## config.mk

```make
export PLATFORM = asap7
export DESIGN_NAME = tl_phase_timer_flat
export DESIGN_NICKNAME = d
export VERILOG_FILES = /design/src/rtl/tl_phase_timer_pkg.sv /design/src/rtl/tl_phase_timer_if.sv /design/src/rtl/tl_tick_gen.sv /design/src/rtl/tl_phase_timer.sv /design/src/flat_wrapper.sv
export SDC_FILE = /design/constraint.sdc
export NUM_CORES = 1
export LEC_CHECK = 0
export BUFFER_PORTS_ARGS = -buffer_cell BUFx2_ASAP7_75t_R
export CORE_ASPECT_RATIO = 0.7
export CORE_UTILIZATION = 25
export CORNER = TC
export CTS_CLUSTER_SIZE = 14
export DETAILED_ROUTE_END_ITERATION = 12
export PLACE_DENSITY = 0.43
export REMOVE_ABC_BUFFERS = 1
export SLEW_MARGIN = 20
export SYNTH_ARGS = -nofsm -noshare
export SYNTH_HDL_FRONTEND = slang
export SYNTH_SLANG_ARGS = --single-unit
```

## constraint.sdc

```tcl
# times in ps, capacitances in fF
create_clock -name clk -period 320 [get_ports clk]
set_input_delay 64 -clock clk [delete_from_list [all_inputs] [get_ports clk]]
set_output_delay 64 -clock clk [all_outputs]
set_load 2 [all_outputs]
```

## src/rtl/tl_phase_timer_pkg.sv

```systemverilog
`default_nettype none
// ============================================================================
// Module   : tl_pkg
// Brief    : Shared types, lamp encodings and display helpers for the
//            traffic-light phase timer.
// Revision : 1.0 - initial release
// ============================================================================
package tl_pkg;

    // Phase order around the junction; the sequencer steps through these in order.
    typedef enum logic [1:0] {
        NS_GREEN  = 2'd0,
        NS_YELLOW = 2'd1,
        EW_GREEN  = 2'd2,
        EW_YELLOW = 2'd3
    } phase_e;

    // Lamp encodings, bit order {red, yellow, green}.
    localparam logic [2:0] LAMP_RED = 3'b100;
    localparam logic [2:0] LAMP_YEL = 3'b010;
    localparam logic [2:0] LAMP_GRN = 3'b001;
    localparam logic [2:0] LAMP_OFF = 3'b000;

    // Widest counter the BCD helper accepts; callers zero-extend into it.
    localparam int BCD_IN_W = 32;

    // Two BCD digits {tens, ones}; anything above 99 shows as 99.
    function automatic logic [7:0] bin2bcd_sat(input logic [BCD_IN_W-1:0] value);
        logic [6:0] v;
        logic [3:0] tens;
        logic [3:0] ones;
        v    = (value > BCD_IN_W'(99)) ? 7'd99 : value[6:0];
        tens = 4'(v / 7'd10);
        ones = 4'(v % 7'd10);
        return {tens, ones};
    endfunction

    // North-south lamp pattern for a phase.
    function automatic logic [2:0] lamp_ns(input phase_e p);
        case (p)
            NS_GREEN:  return LAMP_GRN;
            NS_YELLOW: return LAMP_YEL;
            default:   return LAMP_RED;
        endcase
    endfunction

    // East-west lamp pattern for a phase.
    function automatic logic [2:0] lamp_ew(input phase_e p);
        case (p)
            EW_GREEN:  return LAMP_GRN;
            EW_YELLOW: return LAMP_YEL;
            default:   return LAMP_RED;
        endcase
    endfunction

endpackage
`default_nettype wire

```

## src/rtl/tl_phase_timer_if.sv

```systemverilog
`default_nettype none
// ============================================================================
// Module   : tl_phase_timer_if
// Brief    : Control / status bundle of the phase timer. The controller side
//            uses the master modport, the timer uses the slave modport.
// Revision : 1.0 - initial release
// ============================================================================
interface tl_phase_timer_if #(
    parameter int CNT_W = 8
);
    logic             en;
    logic             night;
    logic             cfg_we;
    logic [CNT_W-1:0] cfg_green;
    logic [CNT_W-1:0] cfg_yellow;
    logic             tick;
    logic [1:0]       phase;
    logic             phase_done;
    logic [CNT_W-1:0] remain;
    logic [3:0]       bcd_tens;
    logic [3:0]       bcd_ones;
    logic [2:0]       light_ns;
    logic [2:0]       light_ew;

    modport master (
        output en, night, cfg_we, cfg_green, cfg_yellow,
        input  tick, phase, phase_done, remain, bcd_tens, bcd_ones, light_ns, light_ew
    );

    modport slave (
        input  en, night, cfg_we, cfg_green, cfg_yellow,
        output tick, phase, phase_done, remain, bcd_tens, bcd_ones, light_ns, light_ew
    );
endinterface
`default_nettype wire

```

## src/rtl/tl_tick_gen.sv

```systemverilog
`default_nettype none
// ============================================================================
// Module   : tl_tick_gen
// Brief    : Divide-by-CLK_DIV prescaler with enable and synchronous clear.
//            o_tick is high for the whole cycle in which the count sits at
//            CLK_DIV-1 while enabled.
// Revision : 1.0 - initial release
// ============================================================================
module tl_tick_gen #(
    parameter int CLK_DIV = 50_000_000
) (
    input  wire logic clk,
    input  wire logic rst_n,
    input  wire logic i_en,
    input  wire logic i_clr,
    output logic      o_tick
);

    localparam int                 c_CNT_W = (CLK_DIV > 1) ? $clog2(CLK_DIV) : 1;
    localparam logic [c_CNT_W-1:0] c_LAST  = c_CNT_W'(CLK_DIV - 1);

    logic [c_CNT_W-1:0] r_cnt;

    // Prescaler count: clear wins over enable, wraps after the last count.
    always_ff @(posedge clk or negedge rst_n) begin
        if (!rst_n) begin
            r_cnt <= '0;
        end else if (i_clr) begin
            r_cnt <= '0;
        end else if (i_en) begin
            r_cnt <= (r_cnt == c_LAST) ? '0 : r_cnt + c_CNT_W'(1);
        end
    end

    assign o_tick = i_en & ~i_clr & (r_cnt == c_LAST);

endmodule
`default_nettype wire

```

## src/rtl/tl_phase_timer.sv

```systemverilog
`default_nettype none
// ============================================================================
// Module   : tl_phase_timer
// Brief    : Two-direction traffic-light phase sequencer with one-second
//            prescaler, loadable phase durations, pause and flashing-amber
//            night mode. Remaining time is shown in binary and BCD.
// Revision : 1.0 - initial release
// ============================================================================
module tl_phase_timer
    import tl_pkg::*;
#(
    parameter int CLK_DIV  = 50_000_000,
    parameter int CNT_W    = 8,
    parameter int T_GREEN  = 30,
    parameter int T_YELLOW = 5
) (
    input  wire logic        clk,
    input  wire logic        rst_n,
    tl_phase_timer_if.slave  bus
);

    localparam logic [CNT_W-1:0] c_RST_GREEN  = CNT_W'(T_GREEN);
    localparam logic [CNT_W-1:0] c_RST_YELLOW = CNT_W'(T_YELLOW);

    // A zero duration would stall the countdown, so it is run as one tick.
    function automatic logic [CNT_W-1:0] f_load(input logic [CNT_W-1:0] v);
        return (v == '0) ? CNT_W'(1) : v;
    endfunction

    phase_e           r_phase;
    logic [CNT_W-1:0] r_remain;
    logic             r_phase_done;
    logic [2:0]       r_light_ns;
    logic [2:0]       r_light_ew;
    logic             r_flash;
    logic             r_night_d;
    logic [CNT_W-1:0] r_shadow_green;
    logic [CNT_W-1:0] r_shadow_yellow;

    phase_e           w_phase_nxt;
    phase_e           w_phase_adv;
    logic [CNT_W-1:0] w_remain_nxt;
    logic             w_done_nxt;
    logic [2:0]       w_light_ns_nxt;
    logic [2:0]       w_light_ew_nxt;
    logic             w_flash_nxt;
    logic             w_run;
    logic             w_night_exit;
    logic             w_phase_tick;
    logic             w_flash_tick;
    logic [7:0]       w_bcd;

    assign w_run        = bus.en & ~bus.night;
    assign w_night_exit = ~bus.night & r_night_d;

    // Phase prescaler: parked at zero through night and the exit cycle so the
    // first normal tick lands a full period after the exit edge.
    tl_tick_gen #(.CLK_DIV(CLK_DIV)) u_phase_tick (
        .clk    (clk),
        .rst_n  (rst_n),
        .i_en   (w_run),
        .i_clr  (bus.night | r_night_d),
        .o_tick (w_phase_tick)
    );

    // Flash prescaler: runs only in night mode, otherwise held cleared.
    tl_tick_gen #(.CLK_DIV(CLK_DIV)) u_flash_tick (
        .clk    (clk),
        .rst_n  (rst_n),
        .i_en   (bus.night),
        .i_clr  (~bus.night),
        .o_tick (w_flash_tick)
    );

    // Shadow durations; the running countdown is never touched here.
    always_ff @(posedge clk or negedge rst_n) begin
        if (!rst_n) begin
            r_shadow_green  <= c_RST_GREEN;
            r_shadow_yellow <= c_RST_YELLOW;
        end else if (bus.cfg_we) begin
            r_shadow_green  <= bus.cfg_green;
            r_shadow_yellow <= bus.cfg_yellow;
        end
    end

    // Sequencer state register.
    always_ff @(posedge clk or negedge rst_n) begin
        if (!rst_n) begin
            r_phase      <= NS_GREEN;
            r_remain     <= c_RST_GREEN;
            r_phase_done <= 1'b0;
            r_light_ns   <= LAMP_GRN;
            r_light_ew   <= LAMP_RED;
            r_flash      <= 1'b0;
            r_night_d    <= 1'b0;
        end else begin
            r_phase      <= w_phase_nxt;
            r_remain     <= w_remain_nxt;
            r_phase_done <= w_done_nxt;
            r_light_ns   <= w_light_ns_nxt;
            r_light_ew   <= w_light_ew_nxt;
            r_flash      <= w_flash_nxt;
            r_night_d    <= bus.night;
        end
    end

    // Next-state: night overrides everything, then night exit, then ticks.
    // Reloads read the shadow registers before any coincident cfg_we lands.
    always_comb begin
        w_phase_nxt    = r_phase;
        w_remain_nxt   = r_remain;
        w_done_nxt     = 1'b0;
        w_light_ns_nxt = r_light_ns;
        w_light_ew_nxt = r_light_ew;
        w_flash_nxt    = 1'b0;
        w_phase_adv    = phase_e'(r_phase + 2'd1);

        if (bus.night) begin
            w_flash_nxt    = r_flash ^ w_flash_tick;
            w_remain_nxt   = '0;
            w_light_ns_nxt = {1'b0, w_flash_nxt, 1'b0};
            w_light_ew_nxt = {1'b0, w_flash_nxt, 1'b0};
        end else if (w_night_exit) begin
            w_phase_nxt    = NS_GREEN;
            w_remain_nxt   = f_load(r_shadow_green);
            w_light_ns_nxt = lamp_ns(NS_GREEN);
            w_light_ew_nxt = lamp_ew(NS_GREEN);
        end else if (w_phase_tick) begin
            if (r_remain > CNT_W'(1)) begin
                w_remain_nxt = r_remain - CNT_W'(1);
            end else begin
                w_phase_nxt    = w_phase_adv;
                w_done_nxt     = 1'b1;
                w_light_ns_nxt = lamp_ns(w_phase_adv);
                w_light_ew_nxt = lamp_ew(w_phase_adv);
                if ((w_phase_adv == NS_GREEN) || (w_phase_adv == EW_GREEN)) begin
                    w_remain_nxt = f_load(r_shadow_green);
                end else begin
                    w_remain_nxt = f_load(r_shadow_yellow);
                end
            end
        end
    end

    assign w_bcd = bin2bcd_sat(BCD_IN_W'(r_remain));

    assign bus.tick       = w_phase_tick | w_flash_tick;
    assign bus.phase      = r_phase;
    assign bus.phase_done = r_phase_done;
    assign bus.remain     = r_remain;
    assign bus.bcd_tens   = w_bcd[7:4];
    assign bus.bcd_ones   = w_bcd[3:0];
    assign bus.light_ns   = r_light_ns;
    assign bus.light_ew   = r_light_ew;

endmodule
`default_nettype wire

```

## src/flat_wrapper.sv

```systemverilog
// flat-port wrapper written by rule: the top's interface ports become plain ports
module tl_phase_timer_flat import tl_pkg::*;
#(
    parameter int CLK_DIV  = 50_000_000,
    parameter int CNT_W    = 8,
    parameter int T_GREEN  = 30,
    parameter int T_YELLOW = 5
)
  (clk, rst_n, bus_en, bus_night, bus_cfg_we, bus_cfg_green, bus_cfg_yellow, bus_tick, bus_phase, bus_phase_done, bus_remain, bus_bcd_tens, bus_bcd_ones, bus_light_ns, bus_light_ew);
  tl_phase_timer_if #(.CNT_W(CNT_W)) bus_i ();
  input  wire logic clk;
  input  wire logic rst_n;
  input wire logic [$bits(bus_i.en)-1:0] bus_en;
  input wire logic [$bits(bus_i.night)-1:0] bus_night;
  input wire logic [$bits(bus_i.cfg_we)-1:0] bus_cfg_we;
  input wire logic [$bits(bus_i.cfg_green)-1:0] bus_cfg_green;
  input wire logic [$bits(bus_i.cfg_yellow)-1:0] bus_cfg_yellow;
  output wire logic [$bits(bus_i.tick)-1:0] bus_tick;
  output wire logic [$bits(bus_i.phase)-1:0] bus_phase;
  output wire logic [$bits(bus_i.phase_done)-1:0] bus_phase_done;
  output wire logic [$bits(bus_i.remain)-1:0] bus_remain;
  output wire logic [$bits(bus_i.bcd_tens)-1:0] bus_bcd_tens;
  output wire logic [$bits(bus_i.bcd_ones)-1:0] bus_bcd_ones;
  output wire logic [$bits(bus_i.light_ns)-1:0] bus_light_ns;
  output wire logic [$bits(bus_i.light_ew)-1:0] bus_light_ew;
  assign bus_i.en = bus_en;
  assign bus_i.night = bus_night;
  assign bus_i.cfg_we = bus_cfg_we;
  assign bus_i.cfg_green = bus_cfg_green;
  assign bus_i.cfg_yellow = bus_cfg_yellow;
  assign bus_tick = bus_i.tick;
  assign bus_phase = bus_i.phase;
  assign bus_phase_done = bus_i.phase_done;
  assign bus_remain = bus_i.remain;
  assign bus_bcd_tens = bus_i.bcd_tens;
  assign bus_bcd_ones = bus_i.bcd_ones;
  assign bus_light_ns = bus_i.light_ns;
  assign bus_light_ew = bus_i.light_ew;
  tl_phase_timer #(.CLK_DIV(CLK_DIV), .CNT_W(CNT_W), .T_GREEN(T_GREEN), .T_YELLOW(T_YELLOW)) u_core (.clk(clk), .rst_n(rst_n), .bus(bus_i));
endmodule
```

## asap7_excerpts/config.mk

```make
# From asap7/config.mk (excerpt)
# The design's config.mk overrides what is set with ?=.
export DONT_USE_CELLS          = *x1p*_ASAP7* *xp*_ASAP7*
export DONT_USE_CELLS          += SDF* ICG*
export PLACE_DENSITY ?= 0.60
export MIN_ROUTING_LAYER       ?= M2
export MIN_CLK_ROUTING_LAYER   ?= M4
export MAX_ROUTING_LAYER       ?= M7
```

## asap7_excerpts/tech.lef

```lef
# From asap7/lef/asap7_tech_1x_201209.lef (excerpt)
LAYER M1
  TYPE ROUTING ;
  DIRECTION VERTICAL ;
  PITCH 0.036 ;
  WIDTH 0.018 ;
END M1
LAYER M2
  TYPE ROUTING ;
  DIRECTION HORIZONTAL ;
  WIDTH 0.018 ;
  PITCH 0.045 0.036 ;
END M2
LAYER M3
  TYPE ROUTING ;
  DIRECTION VERTICAL ;
  PITCH 0.036 ;
  WIDTH 0.018 ;
END M3
LAYER M4
  TYPE ROUTING ;
  DIRECTION HORIZONTAL ;
  PITCH 0.048 ;
  WIDTH 0.024 ;
END M4
LAYER M5
  TYPE ROUTING ;
  DIRECTION VERTICAL ;
  PITCH 0.048 ;
  WIDTH 0.024 ;
END M5
LAYER M6
  TYPE ROUTING ;
  DIRECTION HORIZONTAL ;
  PITCH 0.064 ;
  WIDTH 0.032 ;
END M6
LAYER M7
  TYPE ROUTING ;
  DIRECTION VERTICAL ;
  PITCH 0.064 ;
  WIDTH 0.032 ;
  TYPE ROUTING ;
  DIRECTION VERTICAL ;
END M7
# From asap7/lef/asap7sc7p5t_28_R_1x_220121a.lef (excerpt)
SITE asap7sc7p5t
  CLASS CORE ;
  SIZE 0.054 BY 0.270 ;
END asap7sc7p5t
```

## asap7_excerpts/setRC.tcl

```tcl
# From asap7/setRC.tcl (excerpt)
# kohm/um and fF/um, for estimates until the routed wires are extracted.
set_layer_rc -layer M2 -resistance 4.62311E-02 -capacitance 1.84542E-01
set_layer_rc -layer M3 -resistance 3.63251E-02 -capacitance 1.53955E-01
set_layer_rc -layer M4 -resistance 2.03083E-02 -capacitance 1.89434E-01
set_layer_rc -layer M5 -resistance 1.93005E-02 -capacitance 1.71593E-01
set_layer_rc -layer M6 -resistance 1.18619E-02 -capacitance 1.76146E-01
set_layer_rc -layer M7 -resistance 1.25311E-02 -capacitance 1.47030E-01
set_wire_rc -signal -resistance 3.23151E-02 -capacitance 1.73323E-01
set_wire_rc -clock -resistance 5.13971E-02 -capacitance 1.44549E-01
```

## asap7_excerpts/cells.lib

```liberty
/* Excerpt of the cell library that the flow read, with its values unchanged. It holds, for a
   selection of cell families, the type with the most total area after synthesis of run 1. It also
   covers part of the worst setup path after synthesis of run 1. Some of that path's arcs have their
   delay table, in full. All files have the units and conditions of the first. Everything else is
   left out. */
/* asap7/lib/NLDM/asap7sc7p5t_AO_RVT_TT_nldm_211120.lib.gz */
library (asap7sc7p5t_AO_RVT_TT_nldm_211120) {
  delay_model : table_lookup;
  capacitive_load_unit (1,ff);
  leakage_power_unit : "1pW";
  time_unit : "1ps";
  voltage_unit : "1V";
  nom_temperature : 25;
  nom_voltage : 0.7;
  operating_conditions (PVT_0P7V_25C) {
    process : 1;
    temperature : 25;
    voltage : 0.7;
  }
  cell (AO21x1_ASAP7_75t_R) {
    area : 0.08748;
    leakage_power () {
      value : 121.333;
    }
    pin (Y) {
      direction : output;
      function : "(A1 * A2) + (B)";
    }
    pin (A1) {
      direction : input;
      capacitance : 0.556025;
      rise_capacitance : 0.556025;
      fall_capacitance : 0.547479;
    }
    pin (A2) {
      direction : input;
      capacitance : 0.57002;
      rise_capacitance : 0.57002;
      fall_capacitance : 0.56961;
    }
    pin (B) {
      direction : input;
      capacitance : 0.570737;
      rise_capacitance : 0.56451;
      fall_capacitance : 0.570737;
    }
  }
}
/* asap7/lib/NLDM/asap7sc7p5t_SEQ_RVT_TT_nldm_220123.lib */
library (asap7sc7p5t_SEQ_RVT_TT_nldm_220123) {
  lu_table_template (delay_template_7x7) {
    variable_1 : input_net_transition;
    variable_2 : total_output_net_capacitance;
  }
  cell (DFFASRHQNx1_ASAP7_75t_R) {
    area : 0.37908;
    leakage_power () {
      value : 288.555;
    }
    pin (QN) {
      direction : output;
      function : "IQN";
      timing () {
        related_pin : "CLK";
        timing_sense : non_unate;
        timing_type : rising_edge;
        cell_fall (delay_template_7x7) {
          index_1 ("5, 10, 20, 40, 80, 160, 320");
          index_2 ("0.72, 1.44, 2.88, 5.76, 11.52, 23.04, 46.08");
          values ( \
            "52.3163, 58.133, 67.2161, 80.6453, 102.26, 141.037, 216.121", \
            "54.0278, 59.8579, 68.9454, 82.3745, 103.994, 142.767, 217.848", \
            "57.3852, 63.2169, 72.3062, 85.7377, 107.359, 146.133, 221.215", \
            "63.0432, 68.8819, 77.9739, 91.4094, 113.046, 151.79, 226.828", \
            "71.2421, 77.1001, 86.1947, 99.6339, 121.274, 160.028, 235.072", \
            "82.509, 88.3227, 97.4044, 110.844, 132.466, 171.227, 246.26", \
            "97.6352, 103.419, 112.47, 125.896, 147.549, 186.348, 261.403" \
          );
        }
      }
    }
    pin (CLK) {
      direction : input;
      capacitance : 0.462899;
      rise_capacitance : 0.462899;
      fall_capacitance : 0.461096;
    }
    pin (D) {
      direction : input;
      capacitance : 0.561679;
      rise_capacitance : 0.561679;
      fall_capacitance : 0.558755;
    }
    pin (RESETN) {
      direction : input;
      capacitance : 0.73979;
      rise_capacitance : 0.73979;
      fall_capacitance : 0.737324;
    }
    pin (SETN) {
      direction : input;
      capacitance : 1.07945;
      rise_capacitance : 1.07724;
      fall_capacitance : 1.07945;
    }
    ff (IQN,IQNN) {
      clear : "!SETN";
      clocked_on : "CLK";
      next_state : "!D";
      preset : "!RESETN";
    }
  }
}
/* asap7/lib/NLDM/asap7sc7p5t_SIMPLE_RVT_TT_nldm_211120.lib.gz */
library (asap7sc7p5t_SIMPLE_RVT_TT_nldm_211120) {
  lu_table_template (delay_template_7x7_x1) {
    variable_1 : input_net_transition;
    variable_2 : total_output_net_capacitance;
  }
  cell (AND2x4_ASAP7_75t_R) {
    area : 0.1458;
    pin (Y) {
      direction : output;
      function : "(A * B)";
      timing () {
        related_pin : "B";
        timing_sense : positive_unate;
        timing_type : combinational;
        cell_rise (delay_template_7x7_x1) {
          index_1 ("5, 10, 20, 40, 80, 160, 320");
          index_2 ("2.88, 5.76, 11.52, 23.04, 46.08, 92.16, 184.32");
          values ( \
            "18.6756, 22.2682, 28.5449, 40.2857, 63.2685, 109.031, 200.424", \
            "20.1789, 23.7591, 30.0405, 41.7883, 64.7817, 110.548, 201.936", \
            "23.3771, 26.9482, 33.2286, 44.9868, 67.9941, 113.772, 205.17", \
            "28.2726, 31.9331, 38.3142, 50.109, 73.11, 118.879, 210.289", \
            "34.775, 38.4717, 44.768, 56.6828, 79.77, 125.643, 216.998", \
            "43.2358, 47.1337, 53.5716, 65.3114, 88.4222, 134.665, 225.958", \
            "53.4335, 57.8262, 64.5998, 76.3532, 99.2799, 145.099, 236.736" \
          );
        }
      }
    }
    pin (A) {
      direction : input;
      capacitance : 1.02282;
      rise_capacitance : 1.02282;
      fall_capacitance : 1.00014;
    }
    pin (B) {
      direction : input;
      capacitance : 0.986417;
      rise_capacitance : 0.98545;
      fall_capacitance : 0.986417;
    }
  }
  cell (AND3x1_ASAP7_75t_R) {
    area : 0.08748;
    leakage_power () {
      value : 100.76;
    }
    pin (Y) {
      direction : output;
      function : "(A * B * C)";
    }
    pin (A) {
      direction : input;
      capacitance : 0.589755;
      rise_capacitance : 0.589102;
      fall_capacitance : 0.589755;
    }
    pin (B) {
      direction : input;
      capacitance : 0.553015;
      rise_capacitance : 0.553015;
      fall_capacitance : 0.541101;
    }
    pin (C) {
      direction : input;
      capacitance : 0.55229;
      rise_capacitance : 0.55229;
      fall_capacitance : 0.539277;
    }
  }
  cell (OR3x1_ASAP7_75t_R) {
    area : 0.08748;
    pin (Y) {
      direction : output;
      function : "(A) + (B) + (C)";
      timing () {
        related_pin : "C";
        timing_sense : positive_unate;
        timing_type : combinational;
        cell_fall (delay_template_7x7_x1) {
          index_1 ("5, 10, 20, 40, 80, 160, 320");
          index_2 ("0.72, 1.44, 2.88, 5.76, 11.52, 23.04, 46.08");
          values ( \
            "27.9606, 31.5357, 37.4773, 47.77, 66.8839, 104.335, 178.991", \
            "29.074, 32.6708, 38.621, 48.8835, 68.0187, 105.477, 180.134", \
            "31.1625, 34.7543, 40.6799, 50.9759, 70.111, 107.56, 182.219", \
            "34.8504, 38.4776, 44.4442, 54.7112, 73.8859, 111.315, 185.969", \
            "40.131, 43.9123, 50.0861, 60.5315, 79.814, 117.305, 191.944", \
            "47.9471, 51.9898, 58.5046, 69.3361, 88.8213, 126.511, 201.259", \
            "60.1479, 64.6324, 71.6151, 82.9485, 102.859, 140.383, 215.225" \
          );
        }
      }
    }
    pin (A) {
      direction : input;
      capacitance : 0.591509;
      rise_capacitance : 0.591509;
      fall_capacitance : 0.589412;
    }
    pin (B) {
      direction : input;
      capacitance : 0.553062;
      rise_capacitance : 0.541743;
      fall_capacitance : 0.553062;
    }
    pin (C) {
      direction : input;
      capacitance : 0.553348;
      rise_capacitance : 0.540973;
      fall_capacitance : 0.553348;
    }
  }
}
```

The excerpt's cells in the synthesized netlist of run 1
instances and area
  library cell      number  area of all instances (um2)
  DFFASRHQNx1       87      32.980
  AO21x1            48      4.199
  AND3x1            40      3.499
  OR3x1             32      2.799
  AND2x4            1       0.146
  other types (29)  317     30.370
  all cells         525     73.994

Worst setup path after synthesis of run 1, arc by arc
OpenSTA, ideal clock, no wires.

start of the path
  path type = flip-flop to flip-flop
  clock arrival at the launching flip-flop = 0.0 ps

arcs
  library cell  pins     edge in and out  slew at the input (ps)  fanout  output load (fF)  arc delay (ps)  output arrival (ps)
  DFFASRHQNx1   CLK->QN  rise->fall       0.0                     4       2.98              65.9            65.9
  OR5x1         E->Y     fall->fall       38.8                    5       3.56              66.1            132.0
  OR4x2         C->Y     fall->fall       36.0                    8       4.82              60.6            192.6
  OR3x2         A->Y     fall->fall       29.4                    7       5.03              48.3            240.9
  OR3x1         C->Y     fall->fall       26.8                    3       2.46              40.2            281.2
  XOR2x2        B->Y     fall->rise       23.9                    1       0.99              37.7            318.8
  AND2x4        B->Y     rise->rise       11.1                    1       0.56              17.7            336.5

at the end point
  arrival time = 336.5 ps
  data required time = 301.5 ps
  slack = -35.0 ps

==> metrics.md, run 1 <==
| Metric | Value |
|---|---|
| Status | finished with violations |
| Failing checks | setup timing |
| Wire length on M2 | around 900 um |
| WP data required | 256 ps |
| Net count, final | just under 800 |
| Min cycle time layout | around 400 ps |
| Worst-path fanout max | 4 |
| DR WL M3 | approximately 760 um |
| Num CTS Buffers | 9 |
| Slew @ Worst Pin | roughly 150 ps |
| Synth Warn # | 1 |
| Layout Cells excl Fill | between 800 and 900 |
| Setup crit start kind | flip-flop |
| Top_reg_cell synth | DFFASRHQNx1 |
| Antenna-violating nets left | 0 |
| Antenna cell count | 0 |
| Post-Synthesis Cell Area | 74.0 um^2 |
| Filler instances | 1405 |
| Tcrit/Tclk final | 124% |
| Area Overhead vs Synth | 29.9% |
| Die H | 16.4 um |
| Post-route DRC | 0 |
| Lkg Pwr | between 80 and 90 nW |
| Worst Skew | around 5 ps |
| Via density | 6.67 |
| Max-capacitance violation count | 0 |
| Worst vdd ir | slightly above 0.003 V |
| Clk buf depth | 2 |
| DRT iter0 DRCs | between 100 and 150 |
| Routed WL per cell | between 2 and 2.5 um |
| Clock Sinks | 87 |
| Vias | approximately 5800 |
| Sequential fraction of the synthesis area | between 40 and 50% |
| First-pass GRT wire length | ~2800 um |
| Final setup violating endpoints | 22 |
| Detail Placement HPWL | between 1000 and 1500 um |
| Vias in the first global route | 5324 |
| Hold slack | just over 10 ps |
| Die X-Extent | 22.6 um |
| Synth cell types | 34 |
| WL M4 | between 100 and 150 um |
| Syn avg cell area | 0.141 um^2 |
| Largest net degree at the start of global routing | 69 |
| Worst-path clk slew | between 30 and 40 ps |
| Inst Count DP | approximately 830 |
| Worst skew pair latency | between 60 and 70 ps |
| Die area | approximately 370 um^2 |
| CTS tree | done |
| Core ar. | 294 um^2 |
| Drt first pass iters | 4 |
| Initial Utilization | between 20% and 30% |
| Remaining global-route overflow | 0 |
| Power density over the cells | between 7000 and 8000 mW/mm^2 |
| RSZ-0062 raised after global routing | true |
| Fraction of registers with async set/reset | between 90% and 100% |
| IO Pins | 47 |
| Cells after Synth | approximately 530 |
| Crit path DAT | roughly 330 ps |
| Layout cell share with drive strength beyond 1 | between 30% and 40% |
| CTS root buffer | BUFx4 |
| Yosys reg bits | between 80 and 90 |
| Dpl ws | -11.4 ps |
| H-tree depth | 3 |
| GRT Total Usage | approximately 6.0% |
| Final setup TNS | -622 ps |
| PnR worst setup slack | -78.1 ps |
| RePlAce Congestion | between 0.5 and 0.6 |
| Fin. Hold Viols | 0 |
| Worst hold path class | in -> reg |
| Num rows | between 50 and 60 |
| Kind of critical path | reg -> out |
| Max Slew Vio Count | 0 |
| Relative slew slack | ~52% |
| Highest routed layer | M5 |
| Highest clock rate | around 2500 MHz |
| Critical Path Sink Type | primary output |
| Final wirelength | between 1500 and 2000 um |
| IO Port Bufs | 46 |
| Finished Core Util | roughly a third |
==> per-stage QoR <==
stage	total power (W)	instance area, um^2
floorplan	0.000380	75.9
finish	0.000686	96.1
detailed placement	0.000470	91.0
CTS	0.000682	94.8
global route	0.000717	96.1
global placement	0.000469	91.0
==> kinds of logic (layout without fill, tap and decap cells) <==
family	Yosys count	count (layout)	synth area share (%)
AND/OR/NAND/NOR	230	230	28.7
AO/OA/AOI/OAI	120	120	17.0
flip-flops	87	87	44.6
buffers and inverters	64	216	4.79
XOR/XNOR	22	22	4.79
adder cells (fa/ha/maj)	1	1	0.177
other	1	87	0.0591
==> layer usage <==
metal | global-route usage (%) | vias to the layer above
M7 | 0 | -
M6 | 0 | 0
M5 | 1.30 | 0
M4 | 1.53 | 36
M3 | 10.2 | 265
M2 | 16.3 | 3280
M1 | - | 2211
==> cell usage after synthesis (3+ instances only) <==
master / n / area, um^2
INVx1: 38 / 1.66
AND3x1: 40 / 3.50
OR4x1: 14 / 1.43
OR2x2: 18 / 1.57
OAI22x1: 3 / 0.437
OA21x2: 18 / 1.84
XNOR2x2: 8 / 1.28
NAND2x1: 36 / 3.15
OR3x1: 32 / 2.80
AND2x2: 30 / 2.62
OA211x2: 18 / 2.10
AOI21x1: 4 / 0.467
AO21x1: 48 / 4.20
OAI21x1: 20 / 2.33
AND4x1: 15 / 1.53
AO32x1: 4 / 0.467
NOR2x1: 29 / 2.54
OR5x1: 7 / 0.816
BUFx2: 25 / 1.82
DFFASRHQNx1: 87 / 33.0
XOR2x2: 13 / 2.08
==> where the power goes <==
part	internal [W]	switching [W]	total (W)	leakage, nW
clock network	0.0000638	0.000128	0.000191	1.88
logic	0.000143	0.000127	0.000270	65.7
registers	0.000211	0.0000149	0.000225	13.0
total	0.000417	0.000269	0.000686	80.6
==> worst max-delay path, stage by stage, from the launching register on <==
cell and delay [ps]:
DFFASRHQNx1 82, NAND2x1 35, NOR2x1 20, OA211x2 33
OA21x2 27, OA21x2 27, OR2x2 25, BUFx6f 17
==> timing repair <==
item                                   CTS  global route
resized for setup                       28            10
pin swaps                               19            23
gates cloned                             1             0
hold buffers                             0             0
endpoints found under the hold margin    0             0
setup endpoints to repair               25            42
setup buffers                            9            12
==> area by class of cell <==
type,count,area [um^2],share of cell area (%)
clock buffer,9,0.919,0.955
inverter,39,1.76,1.84
timing repair buffer,161,14.6,15.1
clock inverter,7,1.09,1.14
multi-input combinational,373,37.9,39.5
sequential,87,33.0,34.3
tie,87,3.81,3.96
tap,106,3.09,3.22
==> state kept, by name, summed over array words and instances, names as in the netlist <==
name,flops
u_core.bus.light_ew,3
u_core.bus.light_ns,3
u_core.bus.phase,2
u_core.bus.phase_done,1
u_core.bus.remain,8
u_core.r_flash,1
u_core.r_night_d,1
u_core.r_shadow_green,8
u_core.r_shadow_yellow,8
u_core.u_flash_tick.r_cnt,26
u_core.u_phase_tick.r_cnt,26
==> cell usage in the layout, fill, tap and decap left out, types with 28 or more instances in the layout <==
cell type and n:
BUFx2 36, AND3x1 38, BUFx3 109, AO21x1 48, NOR2x1 28, DFFASRHQNx1 87, OR3x1 32, TIEHIx1 87
NAND2x1 34, INVx1 36
==> final timing paths <==
| kind | from | endpoint | slack, ps | cells past startpoint |
|---|---|---|---|---|
| worst max-delay path | u_core.bus.remain[6] | bus_bcd_tens[0] | -78 | 7 |
| worst min-delay path | bus_cfg_green[5] | u_core.r_shadow_green[5] | 10 | 2 |
| worst max register to register | u_core.u_flash_tick.r_cnt[1] | u_core.u_flash_tick.r_cnt[25] | -26 | 8 |
| worst min register to register | u_core.bus.light_ew[0] | u_core.bus.light_ew[0] | 72 | 2 |
| max in group asynchronous | rst_n | u_core.bus.remain[2] | 236 | 2 |
| min in group asynchronous | rst_n | u_core.u_flash_tick.r_cnt[18] | 11 | 2 |
Power figures use the tool's default switching activity.
==> inputs of run 2 (changes only) <==
--- a/config.mk
+++ b/config.mk
@@ -5,15 +5,16 @@
 export SDC_FILE = /design/constraint.sdc
 export NUM_CORES = 1
 export LEC_CHECK = 0
-export BUFFER_PORTS_ARGS = -buffer_cell BUFx2_ASAP7_75t_R
 export CORE_ASPECT_RATIO = 0.7
 export CORE_UTILIZATION = 25
 export CORNER = TC
 export CTS_CLUSTER_SIZE = 14
 export DETAILED_ROUTE_END_ITERATION = 12
-export PLACE_DENSITY = 0.43
+export DONT_BUFFER_PORTS = 1
+export PLACE_DENSITY = 0.41
 export REMOVE_ABC_BUFFERS = 1
 export SLEW_MARGIN = 20
 export SYNTH_ARGS = -nofsm -noshare
 export SYNTH_HDL_FRONTEND = slang
 export SYNTH_SLANG_ARGS = --single-unit
+export TNS_END_PERCENT = 20
==> constraint.sdc (replaced) <==
# times in ps, capacitances in fF
create_clock -name clk -period 350 [get_ports clk]
set_input_delay 70 -clock clk [delete_from_list [all_inputs] [get_ports clk]]
set_output_delay 70 -clock clk [all_outputs]
set_load 2 [all_outputs]
==> metrics.md, run 2 (synthesis results as in run 1) <==
| Metric | Value |
|---|---|
| Max Slew Vio Count | 0 |
| GRT Total Usage | between 5 and 6% |
| Worst hold path class | in -> reg |
| Clock Power Share | 30.1% |
| Power density over the cells | roughly 6500 mW/mm^2 |
| Initial Utilization | about 25% |
| Crit-path leading delay family | compound AO/OA/AOI/OAI gates |
| Die H | around 16 um |
| Crit-path max cell delay | about 74 ps |
| Tcrit/Tclk final | 111% |
| CP max stage cell | DFFASRHQNx1 |
| Worst skew pair latency | approximately 67 ps |
| Antenna-violating nets left | 0 |
| Final setup TNS | -194 ps |
| Crit path DAT | around 320 ps |
| Flop pwr share | a little over a third |
| Remaining global-route overflow | 0 |
| Slew @ Worst Pin | roughly 140 ps |
| CTS root buffer | BUFx4 |
| Max-capacitance violation count | 0 |
| Fin area | slightly below 90 um^2 |
| Gate power share | around a third |
| IO Pins | 47 |
| Die X-Extent | between 20 and 25 um |
| IO Port Bufs | 0 |
| Clk buf depth | 2 |
| Net count, final | 693 |
| Setup crit start kind | flip-flop |
| RSZ-0062 raised after global routing | true |
| Num rows | 53 |
| CTS tree | done |
| Final wirelength | roughly 1700 um |
| Detail Placement HPWL | about 1300 um |
| Most common cell on crit path | OA211x2 |
| H-tree depth | 3 |
| NetSw | 0.000221 W |
| Vias in the first global route | a little under 5000 |
| Layout cell share with drive strength beyond 1 | between 30% and 40% |
| Antenna cell count | 0 |
| Cells along the critical path | BUFx3 -> AO21x1 -> OA211x2 -> OA211x2 -> AND4x1 -> OR3x1 |
| RePlAce Congestion | 0.543 |
| First-pass GRT wire length | 2700 um |
| Sw Ratio | around 39% |
| Core ar. | ~300 um^2 |
| Min cycle time layout | between 300 and 400 ps |
| WP depth | 6 |
| Num CTS Buffers | 9 |
| Reg2Reg Setup Slack | ~16 ps |
| Hold Crit Depth | 1 |
| Highest clock rate | between 2000 and 3000 MHz |
| Most frequent cells in the layout | 87 x DFFASRHQNx1, 87 x TIEHIx1, 54 x BUFx3, 48 x AO21x1, 37 x AND3x1 |
| Final setup violating endpoints | 6 |
| Hold slack | between 5 and 6 ps |
| Worst-path fanout max | 7 |
| Relative slew slack | 56.3% |
| Kind of critical path | reg -> out |
| Failing checks | setup timing |
| Clock Sinks | slightly below 90 |
| Largest net degree at the start of global routing | 88 |
| Largest regs | u_core.u_flash_tick.r_cnt: 26 flops, u_core.u_phase_tick.r_cnt: 26 flops |
| Critical Path Sink Type | primary output |
| Worst flop-to-flop path endpoint | u_core.u_phase_tick.r_cnt[17] |
| Vias | approximately 5500 |
| Post-route DRC | 0 |
| Drt first pass iters | 4 |
| Routed WL per cell | between 2 and 2.5 um |
| Critical Path End | bus_bcd_ones[1] |
| Worst-path clk slew | 27 ps |
| RR Startpoint | u_core.u_phase_tick.r_cnt[5] |
| PnR worst setup slack | -40.1 ps |
| CP Buf/Inv Count | 1 |
| Worst Skew | 4.51 ps |
| Layout Cells excl Fill | around 780 |
| WP data required | between 200 and 300 ps |
| Dpl cell area | roughly 83 um^2 |
| Worst vdd ir | about 0.0019 V |
| Crit path from | u_core.bus.remain[4] |
| Die area | between 300 and 400 um^2 |
| Fin. Hold Viols | 0 |
| Status | finished with violations |
| Via density | approximately 7 |
| Lkg Pwr | ~65 nW |
| Worst reg-to-reg path cell count | 6 |
| Area Overhead vs Synth | 17.9% |
| Inst Count DP | 740 |
| DRT iter0 DRCs | between 100 and 150 |
| Int Pwr | about 0.00035 W |
[run 2: area by class of cell]
class / count / area [um^2]
multi-input cells: 373 / 37.6
fillers: 1381 / 206
tie cells: 87 / 3.81
repair buffers: 75 / 6.43
flip-flops and latches: 87 / 33.0
well taps: 106 / 3.09
inverters: 39 / 1.76
clock buffers: 11 / 1.17
clock inverters: 4 / 0.379
[run 2: stage by stage]
stage / setup slack [ps] / utilization [%] / power, W
final: -40.1 / 29.7 / 0.000567
after global routing: -52.7 / 29.7 / 0.000593
after CTS: -44.7 / 29.6 / 0.000573
after detailed placement: 12.7 / 28.3 / 0.000384
after global placement: 20.1 / 28.3 / 0.000384
after floorplan: -15.0 / - / 0.000348
[run 2: worst min-delay path by stage]
| stage | from | to | slack [ps] |
|---|---|---|---|
| after floorplan | rst_n | u_core.bus.light_ew[2] | 43 |
| after global placement | rst_n | u_core.u_flash_tick.r_cnt[21] | 52 |
| after detailed placement | rst_n | u_core.u_flash_tick.r_cnt[22] | 52 |
| after CTS | bus_night | u_core.u_flash_tick.r_cnt[10] | 0.3 |
| after global routing | bus_cfg_we | u_core.r_shadow_yellow[0] | -1 |
| final | bus_cfg_we | u_core.r_shadow_yellow[0] | 6 |
[run 2: power by group through the flow]
stage          Clock [W]  Sequential (W)  Combinational (W)
2_1_floorplan          0        0.000217           0.000131
5_1_grt         0.000186        0.000207           0.000200
6_report        0.000171        0.000206           0.000190
3_5_place_dp           0        0.000212           0.000172
4_1_cts         0.000177        0.000206           0.000190
3_3_place_gp           0        0.000212           0.000171
[run 2: repair_timing]
action / 4_1_cts / 5_1_grt
endpoints found under the hold margin: 115 / 8
setup buffers: 7 / 0
setup endpoints to repair: 8 / 8
hold buffers: 17 / 3
pin swaps: 11 / 9
[run 2: layer usage]
| metal | wire, um | share of wire [%] | track usage [%] |
|---|---|---|---|
| M2 | 819 | 47 | 15.0 |
| M3 | 760 | 44 | 10.2 |
| M4 | 115 | 6.7 | 2.13 |
| M5 | 32 | 1.9 | 1.09 |
| M6 | 0 | 0 | 0 |
| M7 | 0 | 0 | 0 |
[run 2: worst reg2reg max path: stages, from the launching register on]
cell and delay [ps]:
DFFASRHQNx1 69, OR4x1 52, OR3x1 45, OR3x1 46, OR5x1 52, XOR2x2 35
AND2x2 19
==> inputs of run 3 (changes only) <==
--- a/config.mk
+++ b/config.mk
@@ -5,14 +5,15 @@
 export SDC_FILE = /design/constraint.sdc
 export NUM_CORES = 1
 export LEC_CHECK = 0
+export CELL_PAD_IN_SITES_DETAIL_PLACEMENT = 1
+export CELL_PAD_IN_SITES_GLOBAL_PLACEMENT = 2
 export CORE_ASPECT_RATIO = 0.7
 export CORE_UTILIZATION = 25
 export CORNER = TC
 export CTS_CLUSTER_SIZE = 14
 export DETAILED_ROUTE_END_ITERATION = 12
 export DONT_BUFFER_PORTS = 1
-export PLACE_DENSITY = 0.41
-export REMOVE_ABC_BUFFERS = 1
+export PLACE_DENSITY = 0.54
 export SLEW_MARGIN = 20
 export SYNTH_ARGS = -nofsm -noshare
 export SYNTH_HDL_FRONTEND = slang
==> metrics.md, run 3 (synthesis results as in run 1) <==
| Metric | Value |
|---|---|
| Kind of critical path | reg -> out |
| Remaining global-route overflow | 0 |
| Sequential Area | 33.0 um^2 |
| Vias in the first global route | roughly 5100 |
| Worst hold path class | in -> reg |
| Hold Crit Depth | 1 |
| Via density | between 6 and 7 |
| DRT iter0 DRCs | roughly 160 |
| Max-capacitance violation count | 0 |
| Min cycle time layout | roughly 390 ps |
| Antenna cell count | 0 |
| CTS root buffer | BUFx4 |
| RePlAce Congestion | ~0.54 |
| Area Overhead vs Synth | 22.0% |
| Worst Hold Path EP | u_core.r_shadow_yellow[3] |
| Filler instances | around 1600 |
| Max Slew Vio Count | 0 |
| Dpl ws | between 10 and 15 ps |
| Fin. Hold Viols | 0 |
| Wire length on M2 | 922 um |
| Num CTS Buffers | 9 |
| Layout cell share with drive strength beyond 1 | about 34% |
| Finished Core Util | a little under a third |
| Die H | between 15 and 20 um |
| Critical Path Sink Type | primary output |
| Power density over the cells | about 6800 mW/mm^2 |
| Highest clock rate | ~2600 MHz |
| Antenna-violating nets left | 0 |
| Clock Sinks | between 80 and 90 |
| Die area | 370 um^2 |
| Routed WL per cell | 2.37 um |
| Crit path from | u_core.bus.remain[5] |
| Worst reg-to-reg path cell count | 6 |
| Failing checks | setup timing |
| Final setup violating endpoints | 7 |
| RR Startpoint | u_core.u_phase_tick.r_cnt[9] |
| IO Port Bufs | 0 |
| Drt first pass iters | 3 |
| Post-route DRC | 0 |
| Most frequent cells in the layout | 87 x DFFASRHQNx1, 87 x TIEHIx1, 61 x BUFx3, 48 x AO21x1, 37 x AND3x1 |
| IO Pins | 47 |
| GRT Total Usage | just over 6% |
| Worst vdd ir | between 0.0015 and 0.002 V |
| Worst-path clk slew | roughly 31 ps |
| First-pass GRT wire length | between 2000 and 3000 um |
| Worst flop-to-flop path endpoint | u_core.u_phase_tick.r_cnt[23] |
| Worst Skew | roughly 6.1 ps |
| WP data required | between 200 and 300 ps |
| Initial Utilization | between 20% and 30% |
| H-tree depth | 3 |
| Hold_sp | bus_cfg_we |
| Slew @ Worst Pin | 146 ps |
| RSZ-0062 raised after global routing | true |
| Largest regs | u_core.u_flash_tick.r_cnt: 26 flops, u_core.u_phase_tick.r_cnt: 26 flops |
| Reg2Reg Setup Slack | ~13 ps |
| Core ar. | between 200 and 300 um^2 |
| Detail Placement HPWL | 1350 um |
| Crit path DAT | between 300 and 400 ps |
| Setup crit start kind | flip-flop |
| Status | finished with violations |
| CTS tree | done |
| Relative slew slack | a little over half |
| Worst skew pair latency | roughly 70 ps |
| Net count, final | between 700 and 800 |
| PnR worst setup slack | -40.9 ps |
| DR WL M3 | roughly 800 um |
| Final wirelength | approximately 1900 um |
| Num rows | between 50 and 60 |
| Multi-input logic area | between 30 and 40 um^2 |
| WL M4 | ~120 um |
| Clk buf depth | 2 |
| Largest net degree at the start of global routing | approximately 90 |
| Tcrit/Tclk final | 112% |
| Die X-Extent | around 23 um |
| Worst-path fanout max | 7 |
| Vias | roughly 5600 |
| Lkg Pwr | roughly 69 nW |
run 3: cell count changes in the layout (fill, tap and decap cells not counted), moves of 2 or more:
cell     delta
BUFx2      +12
BUFx3       +7
BUFx6f      +4
NAND2x1     -3
NAND2x2     +3
BUFx10      +2
INVx5       -2
run 3: timing repair:
item / 4_1_cts / 5_1_grt
cloned: 0 / 1
setup buffers: 3 / 15
hold endpoints to repair: 111 / 2
pin swaps: 8 / 9
setup endpoints to repair: 7 / 8
hold buffers: 30 / 3
run 3: stage by stage:
| stage | hold slack, ps | cell area [um^2] | instances | power (W) | setup TNS [ps] |
|---|---|---|---|---|---|
| floorplan | 43.3 | 77.8 | 611 | 0.000357 | -1.99 |
| global placement | 52.4 | 83.3 | 739 | 0.000384 | 0 |
| detailed placement | 51.8 | 83.3 | 739 | 0.000385 | 0 |
| CTS | 0.190 | 88.1 | 788 | 0.000603 | -257 |
| global route | 0.0763 | 90.3 | 807 | 0.000642 | -309 |
| finish | 7.15 | 90.3 | 807 | 0.000617 | -214 |
run 3: report_power, final:
part	switching [W]	total, W	internal [W]	leakage [nW]
combinational	0.000110	0.000211	0.000101	53.5
clock	0.000114	0.000201	0.0000870	2.43
sequential	0.0000117	0.000204	0.000193	13.0
total	0.000236	0.000617	0.000381	68.9
run 3: final cells by class:
cell class	instances	share of cell area, %
clock buffers	12	1.66
flip-flops and latches	87	36.5
clock inverters	4	0.678
inverters	39	1.95
multi-input cells	373	42.0
well taps	106	3.42
repair buffers	99	9.50
tie cells	87	4.22
run 3: how the worst max path moves through the flow:
stage,to
floorplan,u_core.u_flash_tick.r_cnt[22]
global placement,bus_bcd_tens[0]
detailed placement,u_core.u_phase_tick.r_cnt[23]
CTS,bus_bcd_ones[1]
global route,bus_bcd_ones[1]
finish,bus_bcd_tens[0]
run 3: per-layer routing:
metal | global-route usage, % | vias up | share of wire (%)
M6 | 0 | 0 | 0
M7 | 0 | - | 0
M5 | 1.57 | 0 | 3.0
M1 | - | 2089 | -
M4 | 2.24 | 37 | 6.4
M3 | 10.5 | 205 | 42
M2 | 16.3 | 3296 | 48
run 3: critical path, cell delays in order, from the launching register on:
cell and delay, ps:
DFFASRHQNx1 80, BUFx6f 31, OA211x2 32, OA21x2 25, OA21x2 27, OA21x2 27, OR2x2 28
